`src/rtl/adc_frontend_pkg.sv`:
```
// Shared types and constants for the ADC front-end frame alignment logic.
package adc_frontend_pkg;

  // Alignment controller states.
  typedef enum logic [2:0] {
    StIdle,
    StSearch,
    StSlip,
    StVerify,
    StLocked,
    StError
  } align_state_e;

  // Frame-lane word expected from the ADC, MSB first in time.
  localparam logic [7:0] FramePatternDefault = 8'hF0;

endpackage

```
`src/rtl/frame_align_ctrl_if.sv`:
```
// Frame-lane inputs and alignment status outputs of frame_align_ctrl.
// slip_count / lock_loss_count exist only with FRAME_ALIGN_STATS_EN defined.
interface frame_align_ctrl_if #(
  parameter int unsigned LANES     = 8,
  parameter int unsigned WORD_BITS = 8
);
  localparam int unsigned PhaseW = $clog2(WORD_BITS / 2);

  logic              frame_rise;
  logic              frame_fall;
  logic              enable;
  logic              realign;
  logic [LANES-1:0]  bitslip_pulse;
  logic [PhaseW-1:0] word_phase;
  logic              word_strobe;
  logic              locked;
  logic              align_error;
`ifdef FRAME_ALIGN_STATS_EN
  logic [7:0]        slip_count;
  logic [7:0]        lock_loss_count;
`endif

  // Stimulus side: drives the frame lane and controls, observes status.
  modport master (
    output frame_rise, frame_fall, enable, realign,
`ifdef FRAME_ALIGN_STATS_EN
    input  slip_count, lock_loss_count,
`endif
    input  bitslip_pulse, word_phase, word_strobe, locked, align_error
  );

  // Controller side.
  modport slave (
    input  frame_rise, frame_fall, enable, realign,
`ifdef FRAME_ALIGN_STATS_EN
    output slip_count, lock_loss_count,
`endif
    output bitslip_pulse, word_phase, word_strobe, locked, align_error
  );

endinterface

```
`src/rtl/frame_word_window.sv`:
```
// Shift window over the DDR frame lane plus even/odd frame-pattern compares.
// Two bits enter per cycle, rise bit first; the MSB holds the oldest bit.
module frame_word_window
  import adc_frontend_pkg::*;
#(
  parameter int unsigned          WORD_BITS = 8,
  parameter logic [WORD_BITS-1:0] PATTERN   = FramePatternDefault
) (
  input  logic i_clk,
  input  logic i_rst_n,
  input  logic i_rise,
  input  logic i_fall,
  output logic o_even_hit,
  output logic o_odd_hit
);

  logic [WORD_BITS:0] r_window;

  // Shift in one rise/fall pair per cycle.
  always_ff @(posedge i_clk) begin
    if (!i_rst_n) begin
      r_window <= '0;
    end else begin
      r_window <= {r_window[WORD_BITS-2:0], i_rise, i_fall};
    end
  end

  // Even hit: word boundary falls on a pair edge. Odd hit: it is one bit late.
  assign o_even_hit = (r_window[WORD_BITS-1:0] == PATTERN);
  assign o_odd_hit  = (r_window[WORD_BITS:1] == PATTERN);

endmodule

```
`src/rtl/frame_align_ctrl.sv`:
```
// Frame alignment controller: finds the word boundary on the ADC frame lane,
// requests bitslips until the boundary sits on a pair edge, then tracks lock.
// Optional statistics outputs are enabled by defining FRAME_ALIGN_STATS_EN.
module frame_align_ctrl
  import adc_frontend_pkg::*;
#(
  parameter int unsigned          LANES         = 8,
  parameter int unsigned          WORD_BITS     = 8,
  parameter logic [WORD_BITS-1:0] FRAME_PATTERN = FramePatternDefault,
  parameter int unsigned          LOCK_COUNT    = 16,
  parameter int unsigned          MISS_LIMIT    = 4,
  parameter int unsigned          SETTLE_CYCLES = 8
) (
  input  logic              dco_clk,
  input  logic              rst_n,
  frame_align_ctrl_if.slave io_bus
);

  localparam int unsigned WordPairs   = WORD_BITS / 2;
  localparam int unsigned PhaseW      = $clog2(WordPairs);
  localparam int unsigned MaxAttempts = 2;
  localparam int unsigned EvalEnd     = 2 * WordPairs;
  localparam int unsigned TimerMax    = (EvalEnd > SETTLE_CYCLES) ? EvalEnd : SETTLE_CYCLES;
  localparam int unsigned TimerW      = $clog2(TimerMax + 1);
  localparam int unsigned GoodW       = $clog2(LOCK_COUNT + 1);
  localparam int unsigned MissW       = $clog2(MISS_LIMIT + 1);
  localparam int unsigned AttW        = $clog2(MaxAttempts + 1);

  localparam logic [PhaseW-1:0] PhaseLast  = PhaseW'(WordPairs - 1);
  // Search timer: 0..WordPairs fill the window, WordPairs+1..2*WordPairs evaluate.
  localparam logic [TimerW-1:0] FillLast   = TimerW'(WordPairs);
  localparam logic [TimerW-1:0] EvalLast   = TimerW'(EvalEnd);
  localparam logic [TimerW-1:0] SettleLast = TimerW'(SETTLE_CYCLES);
  localparam logic [GoodW-1:0]  GoodMax    = GoodW'(LOCK_COUNT);
  localparam logic [GoodW-1:0]  GoodLast   = GoodW'(LOCK_COUNT - 1);
  localparam logic [MissW-1:0]  MissLast   = MissW'(MISS_LIMIT - 1);
  localparam logic [AttW-1:0]   AttMax     = AttW'(MaxAttempts);

  align_state_e      r_state;
  logic [TimerW-1:0] r_timer;
  logic [AttW-1:0]   r_attempts;
  logic [GoodW-1:0]  r_good;
  logic [MissW-1:0]  r_miss;
  logic [PhaseW-1:0] r_cnt;
  logic [PhaseW-1:0] r_word_phase;
  logic [LANES-1:0]  r_bitslip;
  logic              r_strobe;
  logic              r_locked;
  logic              r_align_err;

  logic w_even_hit;
  logic w_odd_hit;
  logic w_boundary;
  // The odd compare is informational: a failed search slips whether or not it hit.
  logic w_unused_odd_hit;

  frame_word_window #(
    .WORD_BITS (WORD_BITS),
    .PATTERN   (FRAME_PATTERN)
  ) u_window (
    .i_clk      (dco_clk),
    .i_rst_n    (rst_n),
    .i_rise     (io_bus.frame_rise),
    .i_fall     (io_bus.frame_fall),
    .o_even_hit (w_even_hit),
    .o_odd_hit  (w_odd_hit)
  );

  assign w_unused_odd_hit = w_odd_hit;
  assign w_boundary       = (r_cnt == r_word_phase);

  // Free-running pair phase counter; held at zero while disabled.
  always_ff @(posedge dco_clk) begin
    if (!rst_n || !io_bus.enable) begin
      r_cnt <= '0;
    end else if (r_cnt == PhaseLast) begin
      r_cnt <= '0;
    end else begin
      r_cnt <= r_cnt + 1'b1;
    end
  end

  // Alignment FSM with registered outputs; priority reset > realign > disable.
  always_ff @(posedge dco_clk) begin
    if (!rst_n) begin
      r_state      <= StIdle;
      r_timer      <= '0;
      r_attempts   <= '0;
      r_good       <= '0;
      r_miss       <= '0;
      r_word_phase <= '0;
      r_bitslip    <= '0;
      r_strobe     <= 1'b0;
      r_locked     <= 1'b0;
      r_align_err  <= 1'b0;
    end else if (io_bus.realign) begin
      r_state     <= StSearch;
      r_timer     <= '0;
      r_attempts  <= '0;
      r_good      <= '0;
      r_miss      <= '0;
      r_bitslip   <= '0;
      r_strobe    <= 1'b0;
      r_locked    <= 1'b0;
      r_align_err <= 1'b0;
    end else if (!io_bus.enable) begin
      r_state      <= StIdle;
      r_timer      <= '0;
      r_attempts   <= '0;
      r_good       <= '0;
      r_miss       <= '0;
      r_word_phase <= '0;
      r_bitslip    <= '0;
      r_strobe     <= 1'b0;
      r_locked     <= 1'b0;
      r_align_err  <= 1'b0;
    end else begin
      r_bitslip <= '0;
      r_strobe  <= 1'b0;
      unique case (r_state)
        StIdle: begin
          r_state <= StSearch;
          r_timer <= '0;
        end
        StSearch: begin
          if (r_timer <= FillLast) begin
            r_timer <= r_timer + 1'b1;
          end else if (w_even_hit) begin
            r_word_phase <= r_cnt;
            r_good       <= '0;
            r_state      <= StVerify;
          end else if (r_timer == EvalLast) begin
            r_timer <= '0;
            if (r_attempts == AttMax) begin
              r_state     <= StError;
              r_align_err <= 1'b1;
            end else begin
              r_attempts <= r_attempts + 1'b1;
              r_bitslip  <= '1;
              r_state    <= StSlip;
            end
          end else begin
            r_timer <= r_timer + 1'b1;
          end
        end
        StSlip: begin
          // First SLIP cycle carries the pulse; the rest let the deserializer settle.
          if (r_timer == SettleLast) begin
            r_timer <= '0;
            r_state <= StSearch;
          end else begin
            r_timer <= r_timer + 1'b1;
          end
        end
        StVerify: begin
          if (w_boundary) begin
            r_strobe <= 1'b1;
            if (w_even_hit) begin
              if (r_good == GoodLast) begin
                r_good   <= GoodMax;
                r_miss   <= '0;
                r_locked <= 1'b1;
                r_state  <= StLocked;
              end else begin
                r_good <= r_good + 1'b1;
              end
            end else begin
              r_good  <= '0;
              r_timer <= '0;
              r_state <= StSearch;
            end
          end
        end
        StLocked: begin
          if (w_boundary) begin
            r_strobe <= 1'b1;
            if (w_even_hit) begin
              r_miss <= '0;
            end else if (r_miss == MissLast) begin
              r_state    <= StSearch;
              r_timer    <= '0;
              r_attempts <= '0;
              r_good     <= '0;
              r_miss     <= '0;
              r_locked   <= 1'b0;
            end else begin
              r_miss <= r_miss + 1'b1;
            end
          end
        end
        StError: begin
          r_align_err <= 1'b1;
        end
        default: begin
          r_state <= StIdle;
        end
      endcase
    end
  end

  assign io_bus.bitslip_pulse = r_bitslip;
  assign io_bus.word_phase    = r_word_phase;
  assign io_bus.word_strobe   = r_strobe;
  assign io_bus.locked        = r_locked;
  assign io_bus.align_error   = r_align_err;

`ifdef FRAME_ALIGN_STATS_EN
  logic [7:0] r_slip_count;
  logic [7:0] r_lock_loss_count;
  logic       w_lock_drop;

  // Any exit from LOCKED back into SEARCH: realign or too many boundary misses.
  assign w_lock_drop = (r_state == StLocked) &&
                       (io_bus.realign ||
                        (io_bus.enable && w_boundary && !w_even_hit && (r_miss == MissLast)));

  // Saturating event counters, cleared only by reset.
  always_ff @(posedge dco_clk) begin
    if (!rst_n) begin
      r_slip_count      <= '0;
      r_lock_loss_count <= '0;
    end else begin
      if (r_bitslip[0] && (r_slip_count != 8'hFF)) begin
        r_slip_count <= r_slip_count + 1'b1;
      end
      if (w_lock_drop && (r_lock_loss_count != 8'hFF)) begin
        r_lock_loss_count <= r_lock_loss_count + 1'b1;
      end
    end
  end

  assign io_bus.slip_count      = r_slip_count;
  assign io_bus.lock_loss_count = r_lock_loss_count;
`endif

endmodule

```
`src/flat_wrapper.sv`:
```
// flat-port wrapper written by rule: the top's interface ports become plain ports
module frame_align_ctrl_flat import adc_frontend_pkg::*;
#(
  parameter int unsigned          LANES         = 8,
  parameter int unsigned          WORD_BITS     = 8,
  parameter logic [WORD_BITS-1:0] FRAME_PATTERN = FramePatternDefault,
  parameter int unsigned          LOCK_COUNT    = 16,
  parameter int unsigned          MISS_LIMIT    = 4,
  parameter int unsigned          SETTLE_CYCLES = 8
)
  (dco_clk, rst_n, io_bus_frame_rise, io_bus_frame_fall, io_bus_enable, io_bus_realign, io_bus_bitslip_pulse, io_bus_word_phase, io_bus_word_strobe, io_bus_locked, io_bus_align_error);
  frame_align_ctrl_if #(.LANES(LANES), .WORD_BITS(WORD_BITS)) io_bus_i ();
  input  logic dco_clk;
  input  logic rst_n;
  input wire logic [$bits(io_bus_i.frame_rise)-1:0] io_bus_frame_rise;
  input wire logic [$bits(io_bus_i.frame_fall)-1:0] io_bus_frame_fall;
  input wire logic [$bits(io_bus_i.enable)-1:0] io_bus_enable;
  input wire logic [$bits(io_bus_i.realign)-1:0] io_bus_realign;
  output wire logic [$bits(io_bus_i.bitslip_pulse)-1:0] io_bus_bitslip_pulse;
  output wire logic [$bits(io_bus_i.word_phase)-1:0] io_bus_word_phase;
  output wire logic [$bits(io_bus_i.word_strobe)-1:0] io_bus_word_strobe;
  output wire logic [$bits(io_bus_i.locked)-1:0] io_bus_locked;
  output wire logic [$bits(io_bus_i.align_error)-1:0] io_bus_align_error;
  assign io_bus_i.frame_rise = io_bus_frame_rise;
  assign io_bus_i.frame_fall = io_bus_frame_fall;
  assign io_bus_i.enable = io_bus_enable;
  assign io_bus_i.realign = io_bus_realign;
  assign io_bus_bitslip_pulse = io_bus_i.bitslip_pulse;
  assign io_bus_word_phase = io_bus_i.word_phase;
  assign io_bus_word_strobe = io_bus_i.word_strobe;
  assign io_bus_locked = io_bus_i.locked;
  assign io_bus_align_error = io_bus_i.align_error;
  frame_align_ctrl #(.LANES(LANES), .WORD_BITS(WORD_BITS), .FRAME_PATTERN(FRAME_PATTERN), .LOCK_COUNT(LOCK_COUNT), .MISS_LIMIT(MISS_LIMIT), .SETTLE_CYCLES(SETTLE_CYCLES)) u_core (.dco_clk(dco_clk), .rst_n(rst_n), .io_bus(io_bus_i));
endmodule
```
`config.mk`:
```
export PLATFORM = ihp-sg13g2
export DESIGN_NAME = frame_align_ctrl_flat
export DESIGN_NICKNAME = d
export VERILOG_FILES = /design/src/rtl/adc_frontend_pkg.sv /design/src/rtl/frame_align_ctrl_if.sv /design/src/rtl/frame_word_window.sv /design/src/rtl/frame_align_ctrl.sv /design/src/flat_wrapper.sv
export SDC_FILE = /design/constraint.sdc
export NUM_CORES = 1
export LEC_CHECK = 0
export BUFFER_PORTS_ARGS = -buffer_cell sg13g2_buf_2
export CAP_MARGIN = 20
export CORE_UTILIZATION = 30
export CTS_BUF_LIST = sg13g2_buf_8
export DETAILED_ROUTE_END_ITERATION = 12
export GPL_ROUTABILITY_DRIVEN = 0
export HOLD_SLACK_MARGIN = 0.12
export PLACE_DENSITY_LB_ADDON = 0.1
export RECOVER_POWER = 100
export SLEW_MARGIN = 20
export SYNTH_ARGS = -nofsm -noshare
export SYNTH_HDL_FRONTEND = slang
export SYNTH_SLANG_ARGS = --single-unit
```
`constraint.sdc`:
```
create_clock -name dco_clk -period 1.85 [get_ports dco_clk]
set_clock_uncertainty 0.05 [all_clocks]
set_input_delay 0.0925 -clock dco_clk [delete_from_list [all_inputs] [get_ports dco_clk]]
set_output_delay 0.0925 -clock dco_clk [all_outputs]
set_load 0.005 [all_outputs]
```
* After elaboration in Yosys (flattened, before gate mapping)
Cells that the tools add are included.
** Word-level totals
- Latch bits :: 0
- Bits in writable memories :: 0
- Register bits after elaboration :: 40
- Bits in read-only memories :: 0
- Output and inout port bits :: 13
- Word-level logic and storage cells :: 155
- Bits of input ports :: 6
- Memories :: 0
** Operators by class
- Add/sub/neg operators :: 5
- Order comparisons :: 1
- Muxes and demuxes :: 65
- Shift operators :: 0
- Divide/modulo/power cells :: 0
- $mul :: 0
- Bitwise logic cells :: 7
- Reductions and logical operators :: 23
- Equal/unequal tests :: 41
** Operators with widths (count)
- 3-bit two-way mux :: 17
- 5-bit two-way mux :: 8
- 4-bit two-way mux :: 8
- 2-bit two-way mux :: 11
- 7-bit AND reduction :: 3
- 4-bit case mux with 5 select lines :: 1
- 2-bit by 1-bit inequality test with 1-bit output (second input constant) :: 9
- 3-bit case mux with 6 select lines :: 1
- 9-bit AND reduction :: 2
- 2-bit inequality test (second input constant) :: 8
- 4-bit by 3-bit inequality test with 1-bit output (second input constant) :: 4
- 5-bit case mux with 3 select lines :: 1
- 1-bit two-way mux :: 13
- 5-bit by 4-bit inequality test with 1-bit output (second input constant) :: 2
- 5-bit AND reduction :: 2
- 3-bit by 2-bit == test with 1-bit output (second input constant) :: 3
- 3-bit by 2-bit inequality test with 1-bit output (second input constant) :: 3
- 8-bit == test (second input constant) :: 1
- 8-bit two-way mux :: 1
- 4-bit inequality test (second input constant) :: 2
- 8-bit AND reduction :: 1
- 1-bit NOT :: 7
- 7-bit OR reduction :: 1
- 3-bit == test (second input constant) :: 2
- 24 further kinds :: 31

* Longest topological paths before layout
Gate-level depths: netlist (run 1).
- Depth after elaboration :: 8
- Mapped depth :: 7

* Modules after synthesis
From an unflattened synthesis (run 1), not the netlist that was laid out.
** Second synthesis, totals
- Cells, all modules :: 220
- Area, all modules :: 3423.5 um^2
** Modules (own cells, without submodules)
- frame_align_ctrl :: cells each 194, sequential area each 1224.7 um^2, times used 1, area each 2828.4 um^2
- frame_word_window :: cells each 26, sequential area each 440.9 um^2, times used 1, area each 595.1 um^2

* Least setup slack after synthesis (run 1)
Ideal clock, no wire load.
- Path type :: register -> register
- From :: register u_core.r_state[0]
- To :: register u_core.r_timer[3]
- Setup time :: 0.127 ns
- Path buffers :: 1
- Period minus slack after synthesis :: 1.316 ns
- Stages on the path, launching flop included :: 8
- Data arrival time :: 1.140 ns
- Setup slack :: 0.534 ns
- Path through :: dfrbpq_1 -> nor2_1 -> and2_1 -> buf_1 -> a221oi_1 -> and4_1 -> nand3b_1 -> a21oi_1
** On the way
- Longest elaborated chain between the ends :: 3
** RTL lines
- from (decl) :: RTL line frame_align_ctrl.sv:39 : align_state_e r_state;
- from (signal assigned) :: RTL line frame_align_ctrl.sv:86 : r_state <= StIdle;
- from (signal assigned) :: RTL line frame_align_ctrl.sv:97 : r_state <= StSearch;
- from (signal assigned) :: RTL line frame_align_ctrl.sv:107 : r_state <= StIdle;
- 3-bit by 1-bit == test with 1-bit output, or another cell as far along :: RTL line frame_align_ctrl.sv:120 : unique case (r_state)
- 3-bit by 2-bit inequality test with 1-bit output (no source line), or another cell as far along
- 7-bit AND reduction (no source line)
- to (signal assigned) :: RTL line frame_align_ctrl.sv:127 : r_timer <= r_timer + 1'b1;
- to (signal assigned) :: RTL line frame_align_ctrl.sv:143 : r_timer <= r_timer + 1'b1;
- to (signal assigned) :: RTL line frame_align_ctrl.sv:152 : r_timer <= r_timer + 1'b1;
- to (decl) :: RTL line frame_align_ctrl.sv:40 : logic [TimerW-1:0] r_timer;
Parallel ways exist; a longest one is shown, timed or not.
A chain may end at the register's enable or synchronous reset.

* Final worst setup path (run 1)
- From :: register u_core.r_state[1]
- To :: register u_core.r_good[3]
** On the way
- Longest elaborated chain between the ends :: 3
** RTL lines
- 3-bit by 1-bit == test with 1-bit output, or another cell as far along :: RTL line frame_align_ctrl.sv:120
- 2-bit inequality test (no source line), or another cell as far along
- 7-bit AND reduction (no source line)
- to (signal assigned) :: RTL line frame_align_ctrl.sv:160 : r_good <= GoodMax;
- to (signal assigned) :: RTL line frame_align_ctrl.sv:165 : r_good <= r_good + 1'b1;
- to (decl) :: RTL line frame_align_ctrl.sv:42 : logic [GoodW-1:0] r_good;
Parallel ways exist; a longest one is shown, timed or not.

==> results of run 1 <==
-- registers in the layout (all words and copies together), names as in the netlist --
signal	count
u_core.r_timer	4
u_core.r_good	5
u_core.u_window.r_window	8
u_core.r_attempts	2
u_core.io_bus.align_error	1
u_core.io_bus.locked	1
u_core.r_state	3
u_core.r_miss	3
u_core.io_bus.bitslip_pulse	1
u_core.r_cnt	2
u_core.io_bus.word_strobe	1
u_core.io_bus.word_phase	2
-- power by group --
group / internal (mW) / switching, mW
clock: 0.368 / 0.218
sequential: 0.988 / 0.0139
combinational: 0.0777 / 0.0942
-- area by class of cell --
| cell class | instances | area share |
|---|---|---|
| timing repair buffer | 31 | 0.06773 |
| multi-input combinational | 157 | 0.3913 |
| clock inverter | 7 | 0.009611 |
| sequential | 33 | 0.4078 |
| clock buffer | 9 | 0.05355 |
| tie | 33 | 0.06041 |
| inverter | 7 | 0.009611 |
-- timing repair --
action | in CTS | in global routing
resized for setup | 0 | 0
endpoints found under the setup margin | 0 | 0
hold buffers | 4 | 0
hold endpoints to repair | 6 | 0
-- routing by layer --
metal | up-vias | track usage | routed length (um)
Metal2 | 662 | 0.1134 | 3207
Metal4 | 0 | 0 | 55
Metal3 | 18 | 0.06973 | 2568
Metal1 | 863 | - | -
Metal5 | - | 0 | 0
-- worst min-delay path by stage --
| stage | startpoint | endpoint | cells past startpoint |
|---|---|---|---|
| 2_1_floorplan | io_bus_frame_fall | u_core.u_window.r_window[0] | 1 |
| 4_1_cts | io_bus_realign | u_core.io_bus.word_phase[0] | 4 |
| 3_3_place_gp | io_bus_frame_rise | u_core.u_window.r_window[1] | 2 |
| 6_report | io_bus_realign | u_core.io_bus.word_phase[0] | 4 |
| 3_5_place_dp | io_bus_frame_rise | u_core.u_window.r_window[1] | 2 |
| 5_1_grt | io_bus_realign | u_core.io_bus.word_phase[0] | 4 |
-- through the flow --
step / hold WS [ns] / power (mW)
2_1_floorplan: 0.1338 / 1.141
3_3_place_gp: 0.1979 / 1.180
3_5_place_dp: 0.1989 / 1.177
4_1_cts: 0.1334 / 1.782
5_1_grt: 0.1378 / 1.845
6_report: 0.1446 / 1.760
-- cells by family after synthesis --
logic type	synth area share
and+or+nand+nor	0.2990
AOI/OAI and AO/OA	0.1274
DFF	0.4853
buffers and inverters	0.04684
xor gates and xnor gates	0.01743
muxes	0.02179
other	0.002179
-- cell usage after synthesis (all sizes together) (2+ instances only) --
library cell,count,area share
a21oi,15,0.041
nand2b,4,0.011
dfrbpq,33,0.49
or3,2,0.0082
a22oi,5,0.016
nand4,7,0.023
buf,16,0.035
nor3,8,0.022
xnor2,4,0.017
and3,2,0.0076
nor4,4,0.013
o21ai,11,0.030
and2,19,0.052
or4,3,0.013
nand3,10,0.027
nor2,25,0.054
nor2b,7,0.019
mux2,4,0.022
inv,7,0.011
nand3b,4,0.015
nand2,11,0.025
a21o,6,0.023
and4,2,0.0087
a221oi,4,0.017
-- placed cells by master, fill, tap and decap left out, drive strengths merged, types with 5 or more instances in the layout --
cell and count:
buf 36, nand2 11, nor3 8, nor2b 7
nor2 25, a21o 6, inv 14, tiehi 33
nand3 10, a21oi 15, a22oi 5, o21ai 11
nand4 7, and2 19, dfrbpq 33
-- critical path, stage by stage (launching register included) --
cell and delay (ns):
dfrbpq_1 0.26, nor2_1 0.14, and2_1 0.17, a221oi_1 0.35, o21ai_1 0.25, a221oi_1 0.21
nor2_1 0.05
==> results.md, run 1 <==
* Hpwl dp at 4344 um
* Total grt overflow at 0
* Initial antenna violation count at 0
* Routed wire length at 5831 um
* Unrepaired setup endpoints after global routing: false
* Num Clock Sinks at 33
* Design area at 3964 um2
* Placed Area at 3674 um2
* Clock transition at path regs at 0.03 ns
* TNS Setup at 0 ns
* Final ANT Viol Nets at 0
* Initial Utilization at 0.3119
* Filler instances at 715
* Largest net degree at the start of global routing at 9
* H-tree depth at 3
* DRC errors left at 0
* Setup violators final at 0
* Area of the multi-input gates at 1551 um2
* Die height at 140.4 um
* Vias in the first global route at 1623
* Mean routed wirelength per cell at 21.05 um
* Cell variety after synth at 28
* Critical path peak fanout at 8
* # diodes at 0
* Pwr per Cell Area at 443.9 nW/um2
* Worst EP required at 1.85 ns
* Tap Cells at 0
* Final Core Density at 0.3712
* First-pass detailed-route iteration total at 4
* Global-route wire length before repair at 9604 um
* Prevailing post-synth register cell: dfrbpq_1
* Nets at 278
* Final Slew Violations at 0
* Final worst slack at 0.2384 ns
* Final Hold Fails at 0
* DP Worst Slack at 0.2425 ns
* Via count at 1543
* F_max at 0.6205 GHz
* Clock tree from TritonCTS: built
* Fin crit period at 1.612 ns
* Status: finished, final reports clean
* Cells on worst reg2reg path at 6
* GRT Total Usage at 0.04450
* Launching point of the worst reg2reg path: u_core.r_state[1]
* Rel. slew slack at 0.8475
* Register area share after synthesis at 0.4853
* Synthesized area per cell at 15.57 um2
* Area grow syn2layout at 19.01%
* CP endpoint: u_core.r_good[3]
* CP Class: reg2reg
* Worst-skew pair later-pin latency at 0.17 ns
* Seq cells post-synth at 33
* Worst slew pin tran at 0.3825 ns
* Mapped Area at 3331 um2
* Clock root cell: buf_8
* Reg area at 1617 um2
* Worst setup path startpoint: u_core.r_state[1]
* Row count at 27
* Max cap viols at 0
* Max-fanout violation count at 0
* Core box area at 10680 um2
* Leak at 429.2 nW
* Yosys warning count at 1
* Post-CTS Setup Bufs at 0
* Max VDD drop at 6.031 mV
* Starting DRC count in detailed routing at 73
* Cells after Synth at 214
* Worst Hold Class: in2reg
* Via-to-Cell Ratio at 5.570
* CP Launch Type: register
* Crit Reg-Reg Endpoint: u_core.r_good[3]
* I/O Buffers at 18
* Placed Cells at 257
* Crit path DAT at 1.61 ns
* Worst-case clock buffer depth at 2
* Crit share post-route at 0.8711
* Num CTS Buffers at 9
* Die area at 19710 um2
* Post-route insts no fill at 277
* IO Count at 19
* Die extent in x at 140.4 um
* R2R Setup Slk at 0.24 ns
* Crit. End Element: register
* Share of layout cells above drive strength 1 at 0.05415
(Power assumes the default switching activity.)
==> inputs of run 2 (changes only) <==
--- a/config.mk
+++ b/config.mk
@@ -11,6 +11,7 @@
 export CTS_BUF_LIST = sg13g2_buf_8
 export DETAILED_ROUTE_END_ITERATION = 12
 export GPL_ROUTABILITY_DRIVEN = 0
+export GPL_TIMING_DRIVEN = 0
 export HOLD_SLACK_MARGIN = 0.12
 export PLACE_DENSITY_LB_ADDON = 0.1
 export RECOVER_POWER = 100
==> results.md, run 2 (same netlist as run 1, synthesis figures left out) <==
* Status: finished, final reports clean
* P_int at 1.434 mW
* Via-to-Cell Ratio at 5.566
* First-pass detailed-route iteration total at 4
* Crit share post-route at 0.8915
* Initial antenna violation count at 0
* Metal4 Wirelength at 56 um
* Via count at 1642
* Max cap viols at 0
* Largest stage delay, worst path at 0.22 ns
* Nets at 296
* Leak at 420.9 nW
* # diodes at 0
* Final Slew Violations at 0
* Crit Reg-Reg Endpoint: u_core.r_timer[3]
* Critical path, cell by cell: xnor2_1, nand2_1, buf_1, a221oi_1, buf_1, buf_1, and4_1, nand3b_1, a21oi_1
* Clock share of power at 0.333
* Die area at 19710 um2
* IO Count at 19
* Flop pwr share at 0.567
* Worst EP required at 1.84 ns
* Unrepaired setup endpoints after global routing: false
* GRT Total Usage at 0.04573
* Vias in the first global route at 1672
* Slowest-stage cell, CP: dfrbpq_1
* DRC errors left at 0
* Final Core Density at 0.3823
* Clock transition at path regs at 0.03 ns
* Worst setup path startpoint: u_core.r_cnt[0]
* Final ANT Viol Nets at 0
* Initial Utilization at 0.3119
* Worst-case clock buffer depth at 2
* Total grt overflow at 0
* H-tree depth at 3
* Commonest cells after routing, fill and taps aside: 42 x buf_1, 33 x dfrbpq_1, 33 x tiehi, 25 x nor2_1, 19 x and2_1
* Crit path top cell by count: buf_1
* CP Launch Type: register
* Die height at 140.4 um
* Most common cell after layout, fill and taps aside: buf_1
* Crit. End Element: register
* Hold Startpoint: io_bus_realign
* Global-route wire length before repair at 9957 um
* Launching point of the worst reg2reg path: u_core.r_cnt[0]
* Fin crit period at 1.649 ns
* Cells on worst reg2reg path at 9
* Max reg flops at 8
* Share of layout cells above drive strength 1 at 0.04746
* Die extent in x at 140.4 um
* I/O Buffers at 18
* Design area at 4082 um2
* Top reg by flops: u_core.u_window.r_window
* Core box area at 10680 um2
* Net Sw Frac at 0.1872
* Num CTS Buffers at 9
* Wire length on Metal2 at 3283 um
* PostCTS Resize Cnt at 0
* DR WL Metal3 at 2677 um
* F_max at 0.6063 GHz
* Hpwl dp at 4563 um
* Top Registers: u_core.u_window.r_window x8, u_core.r_good x5, u_core.r_timer x4
* Area grow syn2layout at 22.55%
* Final hold slack at 0.1513 ns
* Max VDD drop at 7.835 mV
* Mean routed wirelength per cell at 20.40 um
* Placed Area at 3792 um2
* Psw at 330.3 uW
* Num Clock Sinks at 33
* Clock tree from TritonCTS: built
* TNS Setup at 0 ns
* Tap Cells at 0
* Routed wire length at 6017 um
* Largest net degree at the start of global routing at 9
* Setup violators final at 0
* R2R Setup Slk at 0.20 ns
* CP Class: reg2reg
* Row count at 27
* Rel. slew slack at 0.8837
* Clock root cell: buf_8
* CP endpoint: u_core.r_timer[3]
* Worst-skew pair later-pin latency at 0.17 ns
* Starting DRC count in detailed routing at 71
* Final Hold Fails at 0
* Crit path DAT at 1.64 ns
* Worst slew pin tran at 0.2915 ns
* Max-fanout violation count at 0
* Logic pwr share at 0.099
* Worst Hold Class: in2reg
* Pwr per Cell Area at 432.3 nW/um2
* Critical path peak fanout at 8
==> run 2: cell count changes in the layout (fill, tap and decap cells not counted) <==
cell and delta:
nand2_1 +1, buf_1 +19, nand2_2 -1, dlygate4sd3_1 -1
==> run 2: how the worst min path moves through the flow <==
| stage | endpoint | slack, ns | depth (start not counted) |
|---|---|---|---|
| 2_1_floorplan | u_core.u_window.r_window[0] | 0.13 | 1 |
| 3_3_place_gp | u_core.u_window.r_window[1] | 0.20 | 2 |
| 3_5_place_dp | u_core.u_window.r_window[0] | 0.20 | 2 |
| 4_1_cts | u_core.r_cnt[0] | 0.12 | 3 |
| 5_1_grt | u_core.io_bus.word_phase[0] | 0.14 | 4 |
| 6_report | u_core.io_bus.word_phase[0] | 0.15 | 4 |
==> run 2: critical path, delay by kind of cell, from the launching register on <==
family	cells	cell delay, ns
buffers and inverters	3	0.43
XOR/XNOR	1	0.12
flip-flops	1	0.22
AND/OR/NAND/NOR	3	0.44
AO/OA/AOI/OAI	2	0.25
==> run 2: timing repair <==
item                                   CTS  global route
endpoints found under the hold margin    4             0
setup buffers                            0             3
setup endpoints to repair                0             1
hold buffers                             3             0
==> run 2: layer usage <==
| metal | share of wire | global-route usage | vias to the layer above |
|---|---|---|---|
| Metal5 | 0 | 0 | - |
| Metal4 | 0.0093 | 0 | 0 |
| Metal3 | 0.44 | 0.07261 | 22 |
| Metal2 | 0.55 | 0.1153 | 717 |
| Metal1 | - | - | 903 |
==> run 2: cell type report <==
| type | count | area (um2) |
|---|---|---|
| buffer | 16 | 117.9 |
| clock buffer | 9 | 212.3 |
| clock inverter | 7 | 38.10 |
| fill | 715 | 6597 |
| inverter | 7 | 38.10 |
| multi-input combinational | 157 | 1548 |
| sequential | 33 | 1617 |
| tie | 33 | 239.5 |
| timing repair buffer | 33 | 272.2 |
==> run 2: per-stage QoR <==
step | power (mW) | worst slack [ns] | cells
global route | 1.845 | 0.09402 | 295
finish | 1.765 | 0.2008 | 295
global placement | 1.177 | 0.1646 | 264
floorplan | 1.141 | 0.5339 | 246
CTS | 1.781 | 0.1296 | 292
detailed placement | 1.179 | 0.1431 | 273
==> run 2: power groups by stage <==
stage | clock network (mW) | registers, mW | logic, mW
2_1_floorplan | 0 | 1.01 | 0.135
3_3_place_gp | 0 | 1.01 | 0.167
3_5_place_dp | 0 | 1.01 | 0.169
4_1_cts | 0.606 | 1.00 | 0.174
5_1_grt | 0.646 | 1.00 | 0.196
6_report | 0.588 | 1.00 | 0.175
